$ cat src/rtl/updown_counter_p.sv
// updown_counter_p: parametrised up/down counter with enable, load, programmable step and wrap/saturate modes.
// Define UDC_STICKY_EN to build the sticky ovf flag and its clr_ovf input.
module updown_counter_p #(
  parameter int WIDTH   = 4,
  parameter int MAX_VAL = 2**WIDTH-1
) (
  input  logic             clk,
  input  logic             reset,
  input  logic             en,
  input  logic             up_down,
  input  logic             sat,
  input  logic [WIDTH-1:0] step,
  input  logic             load,
  input  logic [WIDTH-1:0] load_val,
  output logic [WIDTH-1:0] count,
  output logic             wrap,
  output logic             at_max,
  output logic             at_min
`ifdef UDC_STICKY_EN
  ,
  output logic             ovf,
  input  logic             clr_ovf
`endif
);

  localparam logic [WIDTH:0]   maxv  = (WIDTH+1)'(MAX_VAL);
  localparam logic [WIDTH-1:0] max_w = WIDTH'(MAX_VAL);
  localparam logic [WIDTH-1:0] mod_w = WIDTH'(MAX_VAL + 1);

  logic [WIDTH:0]   stepx;
  logic [WIDTH:0]   s;
  logic [WIDTH:0]   sum;
  logic [WIDTH-1:0] nxt;
  logic [WIDTH-1:0] ld;
  logic             bnd;

  // Wrap results always fit in WIDTH bits, so modular WIDTH-bit arithmetic is exact.
  always_comb begin
    stepx = {1'b0, step};
    s     = (stepx > maxv) ? maxv : stepx;
    sum   = {1'b0, count} + s;
    nxt   = count;
    bnd   = 1'b0;
    ld    = ({1'b0, load_val} > maxv) ? max_w : load_val;
    if (up_down) begin
      if (sum <= maxv) begin
        nxt = sum[WIDTH-1:0];
      end else begin
        bnd = 1'b1;
        nxt = sat ? max_w : (sum[WIDTH-1:0] - mod_w);
      end
    end else begin
      if ({1'b0, count} >= s) begin
        nxt = count - s[WIDTH-1:0];
      end else begin
        bnd = 1'b1;
        nxt = sat ? '0 : (count + mod_w - s[WIDTH-1:0]);
      end
    end
  end

  always_ff @(posedge clk) begin
    if (reset) begin
      count <= '0;
      wrap  <= 1'b0;
    end else if (load) begin
      count <= ld;
      wrap  <= 1'b0;
    end else if (en) begin
      count <= nxt;
      wrap  <= bnd;
    end else begin
      wrap  <= 1'b0;
    end
  end

`ifdef UDC_STICKY_EN
  // A boundary event on the same edge as clr_ovf keeps the flag set.
  always_ff @(posedge clk) begin
    if (reset) begin
      ovf <= 1'b0;
    end else if (!load && en && bnd) begin
      ovf <= 1'b1;
    end else if (clr_ovf) begin
      ovf <= 1'b0;
    end
  end
`endif

  assign at_max = (count == max_w);
  assign at_min = (count == '0);

endmodule

$ cat config.mk
export PLATFORM = ihp-sg13g2
export DESIGN_NAME = updown_counter_p
export DESIGN_NICKNAME = d
export VERILOG_FILES = /design/src/rtl/updown_counter_p.sv
export SDC_FILE = /design/constraint.sdc
export NUM_CORES = 1
export LEC_CHECK = 0
export BUFFER_PORTS_ARGS = -buffer_cell sg13g2_buf_2
export CAP_MARGIN = 40
export CORE_AREA = 18 18 81 84
export DETAILED_ROUTE_END_ITERATION = 8
export DIE_AREA = 0 0 99 102
export PLACE_DENSITY_LB_ADDON = 0.05
export SLEW_MARGIN = 0
export SYNTH_ARGS = -nofsm -noshare
export SYNTH_HDL_FRONTEND = slang
export SYNTH_SLANG_ARGS = --single-unit
$ cat constraint.sdc
create_clock -name clk -period 1 [get_ports clk]
set_input_delay 0.1 -clock clk [delete_from_list [all_inputs] [get_ports clk]]
set_output_delay 0.1 -clock clk [all_outputs]
set_load 0.01 [all_outputs]
==> results by group, run 1 <==
Status
  • Result of the run: finished with violations
  • Failing checks: setup timing

Setup path
  • Critical path's slowest cell: or3_2
  • Reg2reg path depth: 7
  • Critical Path AT: 1.07 ns
  • Crit end category: flip-flop
  • CP Cell Sequence: buf_1 -> nor2_2 -> or3_2 -> buf_1 -> nand2_1 -> a22oi_1 -> a221oi_1
  • CP Depth: 7
  • Bufs and invs on worst path: 2
  • CP delay by family, top: simple AND/OR/NAND/NOR gates
  • CP Class: reg -> reg
  • CP max FO: 6
  • Setup crit start kind: flip-flop
  • Critical path required time: 0.99 ns
  • Worst path max stage delay: 0.22 ns
  • Critical path's most frequent cell: buf_1

Detailed routing
  • Via count: 916
  • Routed wl Metal3: 1340 µm
  • Mean routed wirelength per cell: 20.3 µm
  • Iter 0 DRT Violations: 78
  • First-pass DRT Iterations: 4
  • Detail-routed via count per cell: 5.59
  • DRC violations left: 0
  • Metal4 WL: 97 µm
  • Highest Signal Layer: Metal4
  • Final wirelength: 3330 µm
  • Metal2 WL: 1890 µm
  • Post-DRT Antenna Nets: 0

Layout
  • Layout area overhead: 36.0%
  • Post-route cell area: 0.00172 mm²
  • Nets: 179
  • ANT cells: 0
  • Layout fillers: 293
  • Layout cell share with drive strength beyond 1: 28.0%

Job
  • Max Cap Viol: 0

STA
  • Final setup violation count: 5
  • Setup slack after layout: -0.0730 ns
  • Hold_ws: 0.0797 ns
  • Maximum clock rate: 0.932 GHz
  • Rel. slew slack: 93.2%
  • Slew at the pin closest to its max-slew limit: 0.169 ns
  • Clock Skews: 0.00535 ns
  • Slew Limit Fails: 0
  • Hold Violations, Final: 0
  • Max-fanout violation count: 0
  • Final min period: 1.07 ns
  • Post-route setup TNS: -0.302 ns
  • RSZ-0062 raised after global routing: true
  • Final Cycle Share: 107%

Worst hold path
  • Hold path cells: 2
  • HP Class: in -> reg

Logic synthesis
  • Post-Syn Area: 0.00127 mm²
  • Post-synthesis compound-gate area fraction: 26.4%
  • Post-Syn Area per Cell: 11.8 µm²
  • Fraction of synthesized area in multiplexers: 0%
  • Sequential area share after synthesis: 19.3%
  • Largest family of logic cells by synthesized area: simple AND/OR/NAND/NOR gates
  • Warnings, synthesis: 1
  • XOR/XNOR share of the synthesized area: 6.88%
  • Yosys reg bits: 5
  • Simple-gate share of the synthesized area: 38.1%
  • Distinct cells, synth: 32
  • Syn Inst Count: 107

Global routing
  • Initial antenna violation count: 0
  • First-pass GRT wire length: 5430 µm
  • Vias in the first global route: 924
  • Grt total ovfl: 0
  • Largest net degree at the start of global routing: 9
  • Total Routing Usage GR: 4.83%

Clock network
  • CTS clk-pin slew, worst paths: 0.05 ns
  • TritonCTS Buffers: 3
  • Max clock buf depth: 2
  • H-tree depth: 1
  • Hold Buf Count CTS: 0
  • CTS tree: built
  • Root Buffer: buf_2
  • Clock latency at the later pin of the worst-skew pair: 0.15 ns
  • Clk sink count: 5

Placed design
  • Gpl congestion: 0.493
  • DP Area: 0.00165 mm²
  • Post-DP HPWL: 2830 µm
  • Number of port buffers: 20

Floorplan
  • Initial Util: 31.6%
  • I/O pins: 21
  • Core ar.: 0.00401 mm²
  • Tap cells: 0
  • Full die area: 0.0101 mm²
  • Chip Width: 99 µm
  • Die Y: 102 µm
  • Row Count: 17

Power
  • Overall Power: 682 µW
  • Clock power frac: 17.7%
  • Leakage Power: 143 nW
  • Sequential fraction of design power: 43.8%
  • Logic pwr share: 38.6%
  • Switching Fraction: 30.3%
  • Switching pwr: 207 µW
  • Internal Pwr Total: 475 µW
  • Peak supply drop: 3.03 mV
  • PD cells: 396 mW/mm²
## repair_timing
item                       4_1_cts  5_1_grt
setup endpoints to repair        5        6
setup buffers                    1        2
gates resized for setup          5        2
pin swaps                       10        2
## power groups by stage
stage          clock (mW)  combinational [mW]  sequential [mW]
2_1_floorplan           0               0.151            0.305
3_3_place_gp            0               0.254            0.300
3_5_place_dp            0               0.253            0.301
4_1_cts             0.125               0.259            0.298
5_1_grt             0.137               0.294            0.299
6_report            0.120               0.263            0.298
## worst paths after layout
check        startpoint  endpoint  slack, ns
min               reset  count[1]       0.08
max reg2reg    count[1]      wrap      -0.07
max            count[1]      wrap      -0.07
min reg2reg    count[3]      wrap       0.45
## flip-flops by register name (all words and copies together) (netlist names)
register / cells
wrap: 1
count: 4
## cells in the mapped netlist (all sizes together)
cell    count  share of area (%)
o21ai      14                 10
a21oi      10                8.5
nand2       9                5.2
inv         8                3.4
nor2        6                3.7
nor2b       6                4.6
xnor2       6                6.9
and2        5                3.6
buf         5                5.3
dfrbpq      5                 19
nor3        5                4.2
a22oi       4                3.4
or2         4                3.0
a221oi      3                3.4
and4        3                3.7
nand2b      3                2.1
nand3       3                2.1
nand3b      2                2.0
a21o        1                1.0
and3        1                1.0
nand4       1               0.86
nor4        1               0.86
or3         1                1.1
tiehi       1               0.57
## metal layers
metal / up-vias / GRT usage, %
Metal4: 0 / 0
Metal1: 488 / -
Metal5: - / 0
Metal3: 14 / 7.06
Metal2: 414 / 12.8
## layout make-up
cell class | instances | area [µm²] | area share, %
Clock inverter | 1 | 5.44 | 0.316
Tie cell | 5 | 36.3 | 2.11
Sequential cell | 5 | 250 | 14.5
Timing Repair Buffer | 54 | 439 | 25.5
Clock buffer | 3 | 27.2 | 1.58
Multi-Input combinational cell | 88 | 920 | 53.4
Inverter | 8 | 43.5 | 2.53
## placed cells by master (no fill, tap or decap), drive strengths merged
cell	count
a21o	1
a21oi	10
a221oi	3
a22oi	4
and2	5
and3	1
and4	3
buf	57
dfrbpq	5
inv	9
nand2	9
nand2b	3
nand3	3
nand3b	2
nand4	1
nor2	6
nor2b	6
nor3	5
nor4	1
o21ai	14
or2	4
or3	1
tiehi	5
xnor2	6
## per-stage QoR
| stage | instances | setup slack (ns) | utilization [%] |
|---|---|---|---|
| final | 164 | -0.0730 | 42.9 |
| after detailed placement | 157 | -0.137 | 41.0 |
| after global routing | 164 | -0.150 | 42.9 |
| after CTS | 162 | -0.0603 | 42.5 |
| after global placement | 157 | -0.140 | 41.0 |
| after floorplan | 111 | 0.000709 | - |
## cell families (layout without fill, tap and decap cells)
family,count (synthesis),count (layout)
simple gates,50,50
flops,5,5
compound gates,32,32
xor+xnor,6,6
other cells,1,5
buf+inv,13,66
Power figures use the tool's default switching activity.
==> run 2: changes to the inputs <==
--- a/config.mk
+++ b/config.mk
@@ -11,6 +11,7 @@
 export DETAILED_ROUTE_END_ITERATION = 8
 export DIE_AREA = 0 0 99 102
 export PLACE_DENSITY_LB_ADDON = 0.05
+export SETUP_SLACK_MARGIN = 0.5
 export SLEW_MARGIN = 0
 export SYNTH_ARGS = -nofsm -noshare
 export SYNTH_HDL_FRONTEND = slang
==> run 2 against run 1 <==
  * The flow still finishes with violations (setup timing)
  * Largest power group unchanged
  * Highest routed layer unchanged
  * Critical endpoint is now count[3]
  * Count of clock-buffer cells in the layout stayed put
  * Via count is 4.3% lower
  * Maximum frequency is 0.91% higher
  * Hold slack better by 0.0020 ns
  * Cell count is 3.7% lower
==> results by group, run 2 (synthesized netlist as in run 1, its figures left out) <==
Detailed routing
  • Detail-routed via count per cell: 5.55
  • Metal4 WL: 44 µm
  • Routed wl Metal3: 1380 µm
  • Final wirelength: 3280 µm
  • Metal2 WL: 1850 µm
  • DRC violations left: 0
  • Via count: 877
  • Mean routed wirelength per cell: 20.8 µm
  • Iter 0 DRT Violations: 89
  • Post-DRT Antenna Nets: 0
  • First-pass DRT Iterations: 5
  • Highest Signal Layer: Metal4

Floorplan
  • Die Y: 102 µm
  • Core ar.: 0.00401 mm²
  • Tap cells: 0
  • Chip Width: 99 µm
  • Row Count: 17
  • Full die area: 0.0101 mm²
  • I/O pins: 21
  • Initial Util: 31.6%

STA
  • Hold Violations, Final: 0
  • Final min period: 1.06 ns
  • Slew Limit Fails: 0
  • Rel. slew slack: 92.3%
  • Post-route setup TNS: -0.251 ns
  • Slew at the pin closest to its max-slew limit: 0.192 ns
  • Setup slack after layout: -0.0634 ns
  • RSZ-0062 raised after global routing: true
  • Maximum clock rate: 0.940 GHz
  • Max-fanout violation count: 0
  • Final Cycle Share: 106%
  • Clock Skews: 0.00324 ns
  • Final setup violation count: 5

Worst hold path
  • Hold path start: reset
  • HP Class: in -> reg

Placed design
  • Number of port buffers: 20
  • Gpl congestion: 0.484
  • Dpl cells: 149
  • Post-DP HPWL: 2740 µm

Setup path
  • CP max FO: 6
  • Worst Setup SP: count[1]
  • Critical Path AT: 1.08 ns
  • Critical path required time: 1.02 ns
  • CP Class: reg -> reg
  • Reg-to-Reg Start: count[1]
  • Setup crit start kind: flip-flop
  • Crit end category: flip-flop

Status
  • Result of the run: finished with violations
  • Failing checks: setup timing

Layout
  • Max FFs per register: 4
  • Layout Cells excl Fill: 158
  • Layout fillers: 277
  • Most frequent cells in the layout: buf_2, buf_1, o21ai_1
  • Nets: 173
  • Area of the multi-input gates: 920 µm²
  • Register Area: 252 µm²
  • Largest Register: count
  • ANT cells: 0
  • Top Registers: count x4, wrap x1
  • Most common cell after layout, fill and taps aside: buf_2
  • Layout cell share with drive strength beyond 1: 29.1%
  • Layout area overhead: 39.7%

Global routing
  • Grt total ovfl: 0
  • Initial antenna violation count: 0
  • Vias in the first global route: 893
  • First-pass GRT wire length: 5360 µm
  • Largest net degree at the start of global routing: 7
  • Total Routing Usage GR: 4.76%

Clock network
  • TritonCTS Buffers: 3
  • H-tree depth: 1
  • Max clock buf depth: 2
  • Hold Buf Count CTS: 0
  • Clock latency at the later pin of the worst-skew pair: 0.14 ns
  • CTS clk-pin slew, worst paths: 0.04 ns
  • Clk sink count: 5
  • CTS tree: built
  • Root Buffer: buf_2

Power
  • Peak supply drop: 2.37 mV
  • PD cells: 399 mW/mm²
  • Leakage Power: 146 nW

Job
  • Max Cap Viol: 0
-- run 2: cell count changes in the layout (fill, tap and decap cells not counted), sizes merged --
cell,change
buf,-6
-- run 2: path summary, 6_finish.rpt --
path	endpoint	slack [ns]	depth (start not counted)
worst max-delay path	count[3]	-0.06	6
worst min-delay path	count[1]	0.08	2
worst max register to register	count[3]	-0.06	6
worst min register to register	wrap	0.44	2
-- run 2: area by class of cell --
class                   count  share of cell area [%]
tie cells                   5                    2.05
clock inverters             1                   0.308
clock buffers               3                    1.54
flip-flops and latches      5                    14.3
repair buffers             48                    27.4
multi-input cells          88                    52.0
inverters                   8                    2.46
-- run 2: routing by layer --
layer,up-vias,GRT usage [%]
Metal1,475,-
Metal2,391,12.7
Metal3,11,6.87
Metal4,0,0
Metal5,-,0
-- run 2: power by group --
group          internal [mW]  total [mW]  switching [mW]
Sequential             0.292       0.303          0.0115
Clock                 0.0619       0.116          0.0539
Combinational          0.145       0.287           0.141
-- run 2: through the flow --
stage	power [mW]	area [µm²]	hold slack (ns)	utilization (%)	setup WS, ns
after CTS	0.702	1750	0.0782	43.5	-0.0605
after global routing	0.753	1770	0.0760	44.1	-0.162
final	0.706	1770	0.0817	44.1	-0.0634
after detailed placement	0.551	1590	0.231	39.7	-0.0637
after global placement	0.552	1590	0.231	39.7	-0.0709
after floorplan	0.463	1320	0.156	-	0.0246
-- run 2: worst max-delay path: stages, from the launching register on --
cell	delay, ns
dfrbpq_2	0.22
a22oi_1	0.10
or3_2	0.23
and4_2	0.12
nor3_2	0.09
o21ai_1	0.09
o21ai_1	0.10
-- run 2: repair_timing --
action,CTS,global route
setup buffers,4,1
cloned,0,0
resized for setup,11,2
endpoints found under the setup margin,12,12
pin swaps,1,1
==> run 3: changes to the inputs <==
==> constraint.sdc (replaced) <==
create_clock -name clk -period 0.9 [get_ports clk]
set_input_delay 0.09 -clock clk [delete_from_list [all_inputs] [get_ports clk]]
set_output_delay 0.09 -clock clk [all_outputs]
set_load 0.01 [all_outputs]
==> run 3 against run 2 <==
  * The flow still finishes with violations (setup timing)
  * First-iteration DRC count decreased by 45%
  * Worst setup slack lost 0.094 ns
  * Wire length grew 3.7%
  * Count of clock-buffer cells in the layout did not move
  * Design area rose by 1.6%
  * Core utilization rose by 0.72 points
  * Clock power up 17%
==> results by group, run 3 (synthesized netlist as in run 1, its figures left out) <==
Status
  • Result of the run: finished with violations
  • Failing checks: setup timing

Global routing
  • Largest net degree at the start of global routing: 9
  • Metal2 GRT Util: 11.9%
  • Initial antenna violation count: 0
  • GR Util Metal4: 0%
  • Total Routing Usage GR: 4.85%
  • Vias in the first global route: 947
  • Grt total ovfl: 0
  • First-pass GRT wire length: 5540 µm
  • Most Crowded Layer GR: Metal2
  • Grt Metal3 use: 7.84%

Layout
  • Nets: 178
  • Top Registers: count x4, wrap x1
  • Layout Cells excl Fill: 163
  • Layout area overhead: 42.0%
  • Layout fillers: 268
  • Max FFs per register: 4
  • Register Area: 252 µm²
  • ANT cells: 0
  • Layout cell share with drive strength beyond 1: 29.4%
  • Most common cell after layout, fill and taps aside: buf_1
  • Post-route cell area: 0.00180 mm²
  • Most frequent cells in the layout: buf_1, buf_2, o21ai_1
  • Area of the multi-input gates: 927 µm²
  • Largest Register: count

STA
  • Final setup violation count: 5
  • Hold_ws: 0.0663 ns
  • Maximum clock rate: 0.946 GHz
  • Post-route setup TNS: -0.721 ns
  • Setup slack after layout: -0.157 ns
  • Max-fanout violation count: 0
  • RSZ-0062 raised after global routing: true
  • Rel. slew slack: 92.4%
  • Slew Limit Fails: 0
  • Clock Skews: 0.00532 ns
  • Slew at the pin closest to its max-slew limit: 0.190 ns
  • Hold Violations, Final: 0
  • Final min period: 1.06 ns
  • Final Cycle Share: 117%

Clock network
  • TritonCTS Buffers: 3
  • CTS clk-pin slew, worst paths: 0.05 ns
  • Clk sink count: 5
  • H-tree depth: 1
  • CTS tree: built
  • Root Buffer: buf_2
  • Max clock buf depth: 2
  • Clock latency at the later pin of the worst-skew pair: 0.15 ns

Power
  • Peak supply drop: 2.72 mV
  • PD cells: 440 mW/mm²
  • Leakage Power: 146 nW

Placed design
  • Number of port buffers: 20
  • Dpl cells: 154
  • Gpl congestion: 0.489
  • Pre-CTS setup slack: -0.125 ns
  • DP Area: 0.00165 mm²
  • Post-DP HPWL: 2820 µm

Setup path
  • Crit end category: flip-flop
  • CP max FO: 6
  • Critical Path AT: 1.08 ns
  • CP Cell Sequence: a22oi_1 -> or3_2 -> a21oi_2 -> o21ai_1 -> a21o_1 -> a21oi_2
  • CP Class: reg -> reg
  • Critical path required time: 0.93 ns
  • Bufs and invs on worst path: 0
  • CP delay by family, top: compound AO/OA/AOI/OAI gates
  • Setup crit start kind: flip-flop
  • Critical path's slowest cell: or3_2
  • Critical path's most frequent cell: a21oi_2
  • Worst path max stage delay: 0.24 ns

Detailed routing
  • Post-DRT Antenna Nets: 0
  • Routed wl Metal3: 1460 µm
  • DRC violations left: 0
  • Final wirelength: 3400 µm
  • Detail-routed via count per cell: 5.63
  • Via count: 917
  • Metal4 WL: 122 µm
  • First-pass DRT Iterations: 4
  • Iter 0 DRT Violations: 49
  • Metal2 WL: 1820 µm
  • Mean routed wirelength per cell: 20.9 µm

Floorplan
  • Row Count: 17
  • Initial Util: 31.6%
  • I/O pins: 21
  • Core ar.: 0.00401 mm²
  • Chip Width: 99 µm
  • Tap cells: 0
  • Full die area: 0.0101 mm²
  • Die Y: 102 µm

Worst hold path
  • HP Class: in -> reg

Job
  • Max Cap Viol: 0
[run 3: layout make-up]
type	count	share of cell area, %
multi-input cells	88	51.6
tie cells	5	2.02
repair buffers	53	28.2
clock buffers	3	1.51
clock inverters	1	0.303
inverters	8	2.42
flip-flops and latches	5	14.0
[run 3: worst reg2reg max path: cells and delay by family (launching register included)]
kind	cells	stage delay (ns)
compound gates	5	0.47
simple gates	1	0.25
flops	1	0.21
[run 3: final timing paths]
path	from	endpoint	slack (ns)	cells past startpoint
worst max-delay path	count[1]	count[2]	-0.16	6
worst min-delay path	reset	count[1]	0.07	2
worst max register to register	count[1]	count[2]	-0.16	6
worst min register to register	count[3]	wrap	0.42	2
[run 3: what timing repair did]
action / in CTS / in global routing
setup buffers: 2 / 3
pin swaps: 2 / 7
hold buffers: 0 / 0
cloned: 0 / 0
resized for setup: 8 / 2
setup endpoints to repair: 12 / 12
endpoints found under the hold margin: 0 / 0
[run 3: per-layer routing]
layer | vias up | share of wire (%)
Metal5 | - | 0
Metal1 | 483 | -
Metal2 | 410 | 53
Metal3 | 24 | 43
Metal4 | 0 | 3.6
[run 3: through the flow]
stage | total power, mW | util [%]
global route | 0.844 | 44.8
CTS | 0.782 | 43.9
finish | 0.791 | 44.8
floorplan | 0.515 | -
detailed placement | 0.620 | 41.1
global placement | 0.624 | 41.1
[run 3: where the power goes]
part           internal, mW  switching, mW  total, mW
clock                0.0690         0.0669      0.136
combinational         0.161          0.158      0.319
sequential            0.324         0.0119      0.336
total                 0.553          0.237      0.791
